===== config.mk =====
export PLATFORM = ihp-sg13g2
export DESIGN_NAME = mem_port_arbiter
export DESIGN_NICKNAME = d
export VERILOG_FILES = /design/src/rtl/mem_arb_pkg.sv /design/src/rtl/mem_arb_fair.sv /design/src/rtl/mem_port_arbiter.sv
export SDC_FILE = /design/constraint.sdc
export NUM_CORES = 1
export LEC_CHECK = 0
export BUFFER_PORTS_ARGS = -buffer_cell sg13g2_buf_1
export CAP_MARGIN = 30
export CORE_ASPECT_RATIO = 0.75
export CORE_MARGIN = 25
export CORE_UTILIZATION = 25
export DETAILED_ROUTE_END_ITERATION = 8
export PLACE_DENSITY = 0.55
export SYNTH_ARGS = -nofsm -noshare
export SYNTH_HDL_FRONTEND = slang
export SYNTH_SLANG_ARGS = --single-unit

===== constraint.sdc =====
create_clock -name clk -period 1.6 [get_ports clk]
set_input_delay 0.08 -clock clk [delete_from_list [all_inputs] [get_ports clk]]
set_output_delay 0.08 -clock clk [all_outputs]
set_load 0.01 [all_outputs]

===== src/rtl/mem_arb_pkg.sv =====
// rtl/mem_arb_pkg.sv - shared FSM state and grant encodings for the memory port arbiter
package mem_arb_pkg;

  typedef enum logic [1:0] {
    IDLE   = 2'd0,
    ACCESS = 2'd1,
    RESP   = 2'd2
  } arb_state_t;

  typedef enum logic {
    GNT_CPU = 1'b0,
    GNT_DMA = 1'b1
  } arb_gnt_t;

endpackage


===== src/rtl/mem_arb_fair.sv =====
// rtl/mem_arb_fair.sv - DMA starvation counter; forces a DMA grant after FAIR_MAX contested CPU wins
module mem_arb_fair
  import mem_arb_pkg::*;
#(
  parameter int FAIR_MAX = 4
) (
  input  logic clk,
  input  logic rst,
  input  logic arb_valid,
  input  logic cpu_req,
  input  logic dma_req,
  output logic dma_override
);

  localparam int SW = $clog2(FAIR_MAX + 1);

  logic [SW-1:0] starve;
  arb_gnt_t      gnt_now;

  assign dma_override = (starve == SW'(FAIR_MAX));
  assign gnt_now      = (dma_req && (!cpu_req || dma_override)) ? GNT_DMA : GNT_CPU;

  // Only CPU wins taken while DMA was waiting count as starvation; saturates at FAIR_MAX.
  always_ff @(posedge clk or posedge rst) begin
    if (rst) begin
      starve <= '0;
    end else if (arb_valid) begin
      if (gnt_now == GNT_DMA) begin
        starve <= '0;
      end else if (dma_req && !dma_override) begin
        starve <= starve + SW'(1);
      end
    end
  end

endmodule


===== src/rtl/mem_port_arbiter.sv =====
// rtl/mem_port_arbiter.sv - CPU/DMA arbiter for the unified memory, fixed LAT wait states
// Optional fairness: define MEM_ARB_FAIR_EN to enable DMA anti-starvation via mem_arb_fair.
module mem_port_arbiter
  import mem_arb_pkg::*;
#(
  parameter int ADDR_W   = 32,
  parameter int DATA_W   = 32,
  parameter int LAT      = 2,
  parameter int FAIR_MAX = 4
) (
  input  logic              clk,
  input  logic              rst,
  input  logic              cpu_req,
  input  logic              cpu_we,
  input  logic [ADDR_W-1:0] cpu_addr,
  input  logic [DATA_W-1:0] cpu_wdata,
  output logic              cpu_ready,
  input  logic              dma_req,
  input  logic              dma_we,
  input  logic [ADDR_W-1:0] dma_addr,
  input  logic [DATA_W-1:0] dma_wdata,
  output logic              dma_ready,
  output logic [DATA_W-1:0] rdata,
  output logic              mem_rd,
  output logic              mem_wr,
  output logic [ADDR_W-1:0] mem_addr,
  output logic [DATA_W-1:0] mem_wdata,
  input  logic [DATA_W-1:0] mem_rdata,
  output logic              busy
);

  localparam int CW = $clog2(LAT + 1);

  arb_state_t        state, state_n;
  arb_gnt_t          gnt, gnt_n;
  logic [CW-1:0]     cnt, cnt_n;
  logic              any_req;
  logic              dma_win;
  logic              dma_override;
  logic              we_g;
  logic [ADDR_W-1:0] addr_g;
  logic [DATA_W-1:0] wdata_g;
  logic              last_access;

  assign any_req = cpu_req | dma_req;
  assign dma_win = dma_req & (~cpu_req | dma_override);

`ifdef MEM_ARB_FAIR_EN
  mem_arb_fair #(
    .FAIR_MAX (FAIR_MAX)
  ) u_fair (
    .clk          (clk),
    .rst          (rst),
    .arb_valid    ((state == IDLE) && any_req),
    .cpu_req      (cpu_req),
    .dma_req      (dma_req),
    .dma_override (dma_override)
  );
`else
  logic unused_fair;
  assign dma_override = 1'b0;
  assign unused_fair  = ^FAIR_MAX;
`endif

  assign we_g        = (gnt == GNT_DMA) ? dma_we    : cpu_we;
  assign addr_g      = (gnt == GNT_DMA) ? dma_addr  : cpu_addr;
  assign wdata_g     = (gnt == GNT_DMA) ? dma_wdata : cpu_wdata;
  assign last_access = (state == ACCESS) && (cnt == '0);

  always_ff @(posedge clk or posedge rst) begin
    if (rst) begin
      state <= IDLE;
      gnt   <= GNT_CPU;
      cnt   <= '0;
    end else begin
      state <= state_n;
      gnt   <= gnt_n;
      cnt   <= cnt_n;
    end
  end

  always_comb begin
    state_n = state;
    gnt_n   = gnt;
    cnt_n   = cnt;
    case (state)
      IDLE: begin
        if (any_req) begin
          state_n = ACCESS;
          gnt_n   = dma_win ? GNT_DMA : GNT_CPU;
          cnt_n   = CW'(LAT - 1);
        end
      end
      ACCESS: begin
        if (cnt == '0) begin
          state_n = RESP;
        end else begin
          cnt_n = cnt - CW'(1);
        end
      end
      RESP:    state_n = IDLE;
      default: state_n = IDLE;
    endcase
  end

  // Memory side is decoded from registered state only, so reset drops the strobes at once.
  always_comb begin
    mem_rd    = 1'b0;
    mem_wr    = 1'b0;
    mem_addr  = '0;
    mem_wdata = '0;
    if (state == ACCESS) begin
      mem_rd    = ~we_g;
      mem_wr    = we_g;
      mem_addr  = addr_g;
      mem_wdata = wdata_g;
    end
  end

  always_ff @(posedge clk or posedge rst) begin
    if (rst) begin
      rdata <= '0;
    end else if (last_access && !we_g) begin
      rdata <= mem_rdata;
    end
  end

  assign cpu_ready = (state == RESP) && (gnt == GNT_CPU);
  assign dma_ready = (state == RESP) && (gnt == GNT_DMA);
  assign busy      = (state != IDLE);

endmodule


==> run summary, run 1 <==
=====================================================================================
Syn nets                                                                          477
Setup violators final                                                               0
Synthesis-stage register bit count                                                 37
Effective utilization at floorplan                                              26.2%
CP endpoint kind                                                           output pin
Metal2 WL                                                                   10,500 µm
Clock tree from TritonCTS                                                        done
Share of the core filled with cells in the final layout                         40.1%
Post-DR wirelength/cell                                                       30.0 µm
H-tree depth                                                                        3
Setup repair after global routing missed its margin                                no
Count of vias placed by the detailed router                                     3,192
DR iter-0 viols                                                                   149
Drt first pass iters                                                                4
Routed Metal3 length                                                          7420 µm
Number of max-fanout violations in the final report                                 0
Total Wirelength                                                            18,400 µm
Start-to-end type of the worst setup path                                  reg -> out
Crit path DAT                                                                 1.34 ns
Yosys warnings                                                                      1
Total leakage power                                                            645 nW
Total die area                                                             33,300 µm²
Netlist Area Pre-Place                                                       4360 µm²
Final net count                                                                   779
Wire length on Metal4                                                          535 µm
Slew at the pin closest to its max-slew limit                                0.232 ns
Synthesized area divided by synthesized cell count                           14.0 µm²
Number of well taps                                                                 0
Commonest non-fill, non-tap cells in the layout                          312 x sg13g2_buf_1, 129 x sg13g2_nand2_1, 67 x sg13g2_a21oi_1, 37 x sg13g2_dfrbpq_1, 33 x sg13g2_mux2_1
Initial antenna violation count                                                     0
PnR Total Power                                                               5.46 mW
Fraction of layout instances using a drive strength above 1                     2.28%
FILL cells                                                                      1,103
Ports                                                                             267
Layout-stage area growth over the synthesis result                              53.1%
Data required time at the worst endpoint                                      1.52 ns
Vertical die dimension                                                         164 µm
Residual DRC                                                                        0
DR vias/cell                                                                     5.20
Max-capacitance violation count                                                     0
Clock slew seen by the registers of the worst setup and hold paths            0.03 ns
Hold-fix buffers, CTS                                                               0
Final worst path period need                                                  1.42 ns
Leftover overflow at the end of global routing                                      0
Slew headroom                                                                   90.7%
Global-route usage over all layers                                              7.03%
Total clock sinks                                                                  37
Startpoint type of the worst setup path                                          flop
DP Wirelength                                                               16,500 µm
Final hold violation count                                                          0
Setup Total Neg Slack                                                            0 ns
Total number of placement rows                                                     29
Width of the chip                                                              202 µm
Wire length of the first global-routing pass                                25,500 µm
Placeable core region                                                      16,600 µm²
Clock latency on the worst-skew pair                                          0.17 ns
Final worst-path cycle share                                                    88.6%
Result of the run                                                        finished clean
Pin count of the biggest net entering global routing                                9
Power density cells                                                        818 nW/µm²
Worst hold path type                                                        in -> reg
Antenna Diode Count                                                                 0
Fmax achieved                                                               0.705 GHz
Final antenna-violating net count                                                   0
Maximum number of buffers from clock root to sink                                   2
Port Buffers                                                                      266
Most frequent standard cell in the layout excluding fill and tap cells   sg13g2_buf_1
Number of global-route vias before repair                                       3,244
Routability Congestion                                                          0.597
Post-Syn Instances                                                                311
Critical path peak fanout                                                           8
Final worst clock skew                                                     0.00153 ns
Share of the yosys chip area belonging to registers                             41.6%
Maximum VDD drop                                                              10.0 mV
CTS buffer count                                                                    9
Buffer type at the clock tree root                                       sg13g2_buf_8
Number of unique standard cell types used by synthesis                             15
Pins over their slew limit                                                          0
=====================================================================================
cell type report:
cell class	instances	area, µm²	share of cell area, %
clock buffers	9	212	3.18
clock inverters	3	16.3	0.245
inverters	5	27.2	0.408
multi-input cells	244	2290	34.3
flip-flops and latches	37	1810	27.2
repair buffers	316	2320	34.7
sequential cells by signal, indices dropped and copies added (netlist names):
register,count
cnt,2
gnt,1
rdata,32
state,2
where the power goes:
| part | internal, mW | switching, mW | total (mW) |
|---|---|---|---|
| clock network | 0.418 | 0.253 | 0.672 |
| registers | 1.89 | 0.155 | 2.04 |
| logic | 1.11 | 1.63 | 2.74 |
| total | 3.42 | 2.04 | 5.46 |
critical path, cell delays in order, from the launching register on:
cell and delay, ns:
sg13g2_dfrbpq_1 0.23, sg13g2_buf_1 0.15, sg13g2_buf_1 0.17, sg13g2_buf_1 0.18
sg13g2_buf_1 0.18, sg13g2_nand2_1 0.08, sg13g2_a21oi_1 0.07, sg13g2_buf_1 0.11
routing by layer:
metal   GRT usage (%)  share of wire [%]
Metal5              0                  0
Metal4              0                2.9
Metal3           10.4                 40
Metal2           18.9                 57
metrics by stage:
stage | std cells | worst slack [ns] | cell area, µm² | hold slack, ns
after floorplan | 311 | 0.460 | 4360 | 0.159
after global placement | 602 | 0.372 | 6440 | 0.249
after detailed placement | 602 | 0.313 | 6440 | 0.242
after CTS | 614 | 0.130 | 6670 | 0.0629
after global routing | 614 | 0.0205 | 6670 | 0.0637
final | 614 | 0.182 | 6670 | 0.0710
cells by family after synthesis:
| logic type | Yosys count | share of synthesized area [%] |
|---|---|---|
| DFF | 37 | 41.6 |
| muxes | 33 | 13.7 |
| buffers and inverters | 30 | 5.91 |
| and+or+nand+nor | 143 | 24.6 |
| AOI/OAI and AO/OA | 68 | 14.2 |
synth_stat cells, drive strengths merged:
library cell | count | area share [%]
nor2b | 2 | 0.42
dfrbpq | 37 | 42
nor3 | 5 | 1.0
and2 | 1 | 0.21
buf | 25 | 5.3
mux2 | 33 | 14
a21oi | 67 | 14
inv | 5 | 0.62
or2 | 1 | 0.21
nor4 | 1 | 0.50
nor2 | 3 | 0.50
a22oi | 1 | 0.25
nand2 | 129 | 21
nand2b | 1 | 0.21
path summary, 6_finish.rpt:
check / startpoint / end / slack, ns / depth (start not counted)
max: gnt / mem_addr[23] / 0.18 / 7
max reg2reg: gnt / rdata[14] / 0.33 / 5
min reg2reg: rdata[10] / rdata[10] / 0.31 / 1
min: cpu_req / gnt / 0.07 / 2
min in group asynchronous: rst / rdata[27] / 0.21 / 2
max in group asynchronous: rst / rdata[9] / 0.97 / 4
what timing repair did:
item | CTS | global route
setup buffers | 0 | 0
resized for setup | 0 | 1
endpoints found under the setup margin | 0 | 1
No activity file was read; power rests on OpenSTA's default activity.
==> inputs of run 2 (changes only) <==
--- a/config.mk
+++ b/config.mk
@@ -9,9 +9,9 @@
 export CAP_MARGIN = 30
 export CORE_ASPECT_RATIO = 0.75
 export CORE_MARGIN = 25
-export CORE_UTILIZATION = 25
+export CORE_UTILIZATION = 39
 export DETAILED_ROUTE_END_ITERATION = 8
-export PLACE_DENSITY = 0.55
+export PLACE_DENSITY = 0.81
 export SYNTH_ARGS = -nofsm -noshare
 export SYNTH_HDL_FRONTEND = slang
 export SYNTH_SLANG_ARGS = --single-unit
==> run 2 against run 1 <==
Power decreased by 4.9%. Maximum frequency fell by 2.5%. Critical path type unchanged. Sequential power hardly changed. Worst hold slack worse by 0.025 ns. Flip-flop and latch count did not move. Wire length decreased by 0.90%.
==> run summary, run 2 (same netlist as run 1, synthesis figures left out) <==
=====================================================================================
Result of the run                                                        finished clean
Layout-stage area growth over the synthesis result                              50.6%
Routability Congestion                                                          0.622
Pin count of the biggest net entering global routing                                9
Setup violators final                                                               0
Worst slack at placement                                                     0.296 ns
Count of vias placed by the detailed router                                     3,239
Initial antenna violation count                                                     0
Number of instances resized during post-cts repair                                  0
Effective utilization at floorplan                                              41.3%
Maximum number of buffers from clock root to sink                                   2
Clock slew seen by the registers of the worst setup and hold paths            0.04 ns
Wire length of the first global-routing pass                                25,200 µm
H-tree depth                                                                        3
Total die area                                                             24,400 µm²
Most common cell on crit path                                            sg13g2_buf_1
Slew at the pin closest to its max-slew limit                                0.223 ns
Total clock sinks                                                                  37
Hold-fix buffers, CTS                                                               0
Clock latency on the worst-skew pair                                          0.22 ns
Share of the core filled with cells in the final layout                         62.2%
Placeable core region                                                      10,600 µm²
Critical path's slowest cell                                             sg13g2_dfrbpq_1
Final worst clock skew                                                     0.00443 ns
CTS buffer count                                                                    9
Worst hold path type                                                        in -> reg
Commonest non-fill, non-tap cells in the layout                          309 x sg13g2_buf_1, 129 x sg13g2_nand2_1, 67 x sg13g2_a21oi_1, 37 x sg13g2_dfrbpq_1, 33 x sg13g2_mux2_1
Post-DR wirelength/cell                                                       29.8 µm
Number of well taps                                                                 0
Ports                                                                             267
Final hold violation count                                                          0
Drt first pass iters                                                                4
Maximum single-stage delay on the critical path                               0.21 ns
Critical path peak fanout                                                           8
Start-to-end type of the worst setup path                                  reg -> out
CP endpoint kind                                                           output pin
Total number of placement rows                                                     23
Crit path setup slack, layout                                                0.145 ns
Clock tree from TritonCTS                                                        done
Most frequent standard cell in the layout excluding fill and tap cells   sg13g2_buf_1
Worst path bufs/invs                                                                6
Number of global-route vias before repair                                       3,138
Maximum VDD drop                                                              11.9 mV
Total Wirelength                                                            18,200 µm
Width of the chip                                                              172 µm
Biggest regs                                                             rdata x32, cnt x2, state x2
Startpoint type of the worst setup path                                          flop
Final worst-path cycle share                                                    90.9%
Slew headroom                                                                   91.1%
Antenna Diode Count                                                                 0
Setup repair after global routing missed its margin                                no
Crit path DAT                                                                 1.37 ns
Final net count                                                                   777
Setup Total Neg Slack                                                            0 ns
DP Wirelength                                                               16,600 µm
Buffer type at the clock tree root                                       sg13g2_buf_4
Number of setup buffers added after CTS                                             0
Final worst path period need                                                  1.45 ns
CP cell instances                                                        buf_2, buf_1, buf_1, buf_1, buf_2, nand2_1, a21oi_1, buf_1
Residual DRC                                                                        0
DR vias/cell                                                                     5.29
Power density cells                                                        791 nW/µm²
Register bank with the most flops                                               rdata
Final antenna-violating net count                                                   0
Leftover overflow at the end of global routing                                      0
Vertical die dimension                                                         142 µm
FILL cells                                                                        582
Final Hold Slack                                                            0.0463 ns
Pins over their slew limit                                                          0
Port Buffers                                                                      266
Number of max-fanout violations in the final report                                 0
Total leakage power                                                            282 nW
Data required time at the worst endpoint                                      1.52 ns
Fmax achieved                                                               0.687 GHz
Fraction of layout instances using a drive strength above 1                     2.45%
DR iter-0 viols                                                                   224
Flip-flop count of the largest register after layout                               32
Max-capacitance violation count                                                     0
Global-route usage over all layers                                              9.69%
Top Family by Delay on Critical Path                                     buffers and inverters
=====================================================================================
[run 2: cell types whose count changed in the layout (fill, tap and decap cells not counted)]
cell and change:
sg13g2_buf_2 +2, sg13g2_buf_4 +9, sg13g2_buf_8 -10, sg13g2_buf_1 -3
[run 2: cell type report]
type,count,area (µm²),area share (%)
inverter,5,27.2,0.415
multi-input combinational,244,2290,34.9
clock buffer,9,131,1.99
sequential,37,1810,27.6
clock inverter,3,16.3,0.249
timing repair buffer,314,2290,34.9
[run 2: stage by stage]
| step | cell area, µm² | power (mW) | std cells |
|---|---|---|---|
| 2_1_floorplan | 4360 | 3.58 | 311 |
| 3_3_place_gp | 6410 | 4.68 | 600 |
| 3_5_place_dp | 6410 | 4.78 | 600 |
| 4_1_cts | 6560 | 5.21 | 612 |
| 5_1_grt | 6560 | 5.56 | 612 |
| 6_report | 6560 | 5.19 | 612 |
[run 2: worst register-to-register path, delay by kind of cell (launching register included)]
family        cells  stage delay [ns]
simple gates      1             0.13
mux               2             0.41
flops             1             0.21
buf+inv           2             0.39
[run 2: layer usage]
layer | global-route usage, % | part of all wire, % | wire length [µm] | up-vias
Metal1 | - | - | - | 1654
Metal2 | 26.7 | 56 | 10200 | 1462
Metal3 | 13.6 | 40 | 7300 | 123
Metal4 | 0 | 4.2 | 769 | 0
Metal5 | 0 | 0 | 0 | -
[run 2: report_power, final]
part	internal (mW)	switching, mW	total, mW
logic	1.10	1.63	2.73
registers	1.88	0.165	2.05
clock network	0.211	0.203	0.414
total	3.19	2.00	5.19
[run 2: final timing paths]
kind	from	end	slack [ns]	cells past startpoint
max	gnt	mem_addr[23]	0.15	8
min	mem_rdata[31]	rdata[31]	0.05	2
max reg2reg	gnt	rdata[10]	0.34	5
min reg2reg	rdata[13]	rdata[13]	0.32	1
max in group asynchronous	rst	state[1]	1.02	4
min in group asynchronous	rst	rdata[5]	0.17	2
==> inputs of run 3 (changes only) <==
--- a/config.mk
+++ b/config.mk
@@ -9,9 +9,9 @@
 export CAP_MARGIN = 30
 export CORE_ASPECT_RATIO = 0.75
 export CORE_MARGIN = 25
-export CORE_UTILIZATION = 39
+export CORE_UTILIZATION = 35
 export DETAILED_ROUTE_END_ITERATION = 8
-export PLACE_DENSITY = 0.81
+export PLACE_DENSITY = 0.74
 export SYNTH_ARGS = -nofsm -noshare
 export SYNTH_HDL_FRONTEND = slang
 export SYNTH_SLANG_ARGS = --single-unit
==> run 3 against run 2 <==
Design area is 0.91% higher. Clock power is 1% higher. Power is 1.9% higher. Die area is 7.7% higher. Worst setup slack better by 0.013 ns. Worst hold slack worse by 0.021 ns. Non-clock buffer count stayed put. Via count is 1.0% lower. Largest cell class is now non-clock buffers. Highest routed layer unchanged.
==> run summary, run 3 (same netlist as run 1, synthesis figures left out) <==
=====================================================================================
Result of the run                                                        finished clean
Vertical die dimension                                                         147 µm
Slew headroom                                                                   91.3%
Total clock sinks                                                                  37
Placeable core region                                                      12,100 µm²
Clock latency on the worst-skew pair                                          0.22 ns
Setup repair after global routing missed its margin                                no
Total number of placement rows                                                     25
Data required time at the worst endpoint                                      1.52 ns
Biggest regs                                                             rdata x32, cnt x2, state x2
DR iter-0 viols                                                                   219
Port Buffers                                                                      266
Count of placed standard cells in the final layout, fillers left out              612
Fmax achieved                                                               0.694 GHz
H-tree depth                                                                        3
Total die area                                                             26,200 µm²
Most frequent standard cell in the layout excluding fill and tap cells   sg13g2_buf_1
Wire length of the first global-routing pass                                25,700 µm
CTS buffer count                                                                    9
Setup violators final                                                               0
Residual DRC                                                                        0
Routability Congestion                                                          0.638
Wire length on Metal4                                                          533 µm
Final worst-path cycle share                                                    90.1%
Setup Total Neg Slack                                                            0 ns
Buffer type at the clock tree root                                       sg13g2_buf_4
Number of cells after detailed placement                                          600
Register bank with the most flops                                               rdata
Width of the chip                                                              179 µm
Final antenna-violating net count                                                   0
Maximum VDD drop                                                              9.01 mV
Count of vias placed by the detailed router                                     3,206
Metal2 WL                                                                   10,900 µm
Power density cells                                                        798 nW/µm²
Pins over their slew limit                                                          0
Pin count of the biggest net entering global routing                                9
Final worst clock skew                                                     0.00519 ns
Leftover overflow at the end of global routing                                      0
Clock slew seen by the registers of the worst setup and hold paths            0.04 ns
Drt first pass iters                                                                4
Final net count                                                                   777
Ports                                                                             267
Number of global-route vias before repair                                       3,202
Fraction of layout instances using a drive strength above 1                     3.43%
Crit path DAT                                                                 1.36 ns
CP endpoint kind                                                           output pin
Number of max-fanout violations in the final report                                 0
Initial antenna violation count                                                     0
Start-to-end type of the worst setup path                                  reg -> out
Slew at the pin closest to its max-slew limit                                0.218 ns
Total Wirelength                                                            18,200 µm
Number of well taps                                                                 0
Layout-stage area growth over the synthesis result                              52.0%
Critical path peak fanout                                                           8
Worst hold path type                                                        in -> reg
Routed Metal3 length                                                          6760 µm
Antenna Diode Count                                                                 0
Post-DR wirelength/cell                                                       29.7 µm
Flip-flop count of the largest register after layout                               32
Total leakage power                                                            375 nW
Final worst path period need                                                  1.44 ns
DP Wirelength                                                               16,300 µm
DR vias/cell                                                                     5.24
Max-capacitance violation count                                                     0
Startpoint type of the worst setup path                                          flop
Final hold violation count                                                          0
Maximum number of buffers from clock root to sink                                   2
Global-route usage over all layers                                              9.14%
Clock tree from TritonCTS                                                        done
Commonest non-fill, non-tap cells in the layout                          303 x sg13g2_buf_1, 129 x sg13g2_nand2_1, 67 x sg13g2_a21oi_1, 37 x sg13g2_dfrbpq_1, 33 x sg13g2_mux2_1
Effective utilization at floorplan                                              36.0%
=====================================================================================
## run 3: final timing paths
path / startpoint / end / slack, ns / cells after the start
worst max-delay path: state[0] / mem_wdata[4] / 0.16 / 6
worst min-delay path: cpu_req / gnt / 0.03 / 2
worst max register to register: gnt / rdata[20] / 0.32 / 5
worst min register to register: rdata[1] / rdata[1] / 0.32 / 1
max in group asynchronous: rst / rdata[29] / 1.00 / 4
min in group asynchronous: rst / rdata[26] / 0.22 / 2
## run 3: area by class of cell
class,instances,area [µm²]
clock buffers,9,131
multi-input cells,244,2290
fillers,712,5490
inverters,5,27.2
flip-flops and latches,37,1810
repair buffers,314,2350
clock inverters,3,16.3
## run 3: critical path: stages (launching register included)
cell and delay, ns:
sg13g2_dfrbpq_1 0.24, sg13g2_nand2b_1 0.19, sg13g2_buf_1 0.19, sg13g2_buf_1 0.15, sg13g2_buf_1 0.16, sg13g2_a21oi_1 0.11, sg13g2_buf_1 0.12
## run 3: layer usage
| metal | GRT usage [%] | part of all wire (%) |
|---|---|---|
| Metal3 | 12.2 | 37 |
| Metal5 | 0 | 0 |
| Metal2 | 25.6 | 60 |
| Metal4 | 0.206 | 2.9 |
## run 3: where the power goes
part           total, mW  internal [mW]  switching, mW
combinational       2.82           1.16           1.66
clock              0.420          0.212          0.208
sequential          2.05           1.88          0.163
## run 3: through the flow
stage                     hold slack, ns  util, %  area [µm²]  total power [mW]  setup slack, ns
after global routing              0.0223     54.7        6620              5.69           0.0140
after global placement             0.241     53.5        6470              4.79            0.379
after CTS                         0.0186     54.7        6620              5.31            0.123
final                             0.0252     54.7        6620              5.29            0.158
after floorplan                    0.159        -        4360              3.58            0.460
after detailed placement           0.255     53.5        6470              4.88            0.329
## run 3: repair_timing
item,in CTS,in global routing
endpoints found under the setup margin,0,6
hold buffers,0,0
gates resized for setup,0,1
setup buffers,0,0
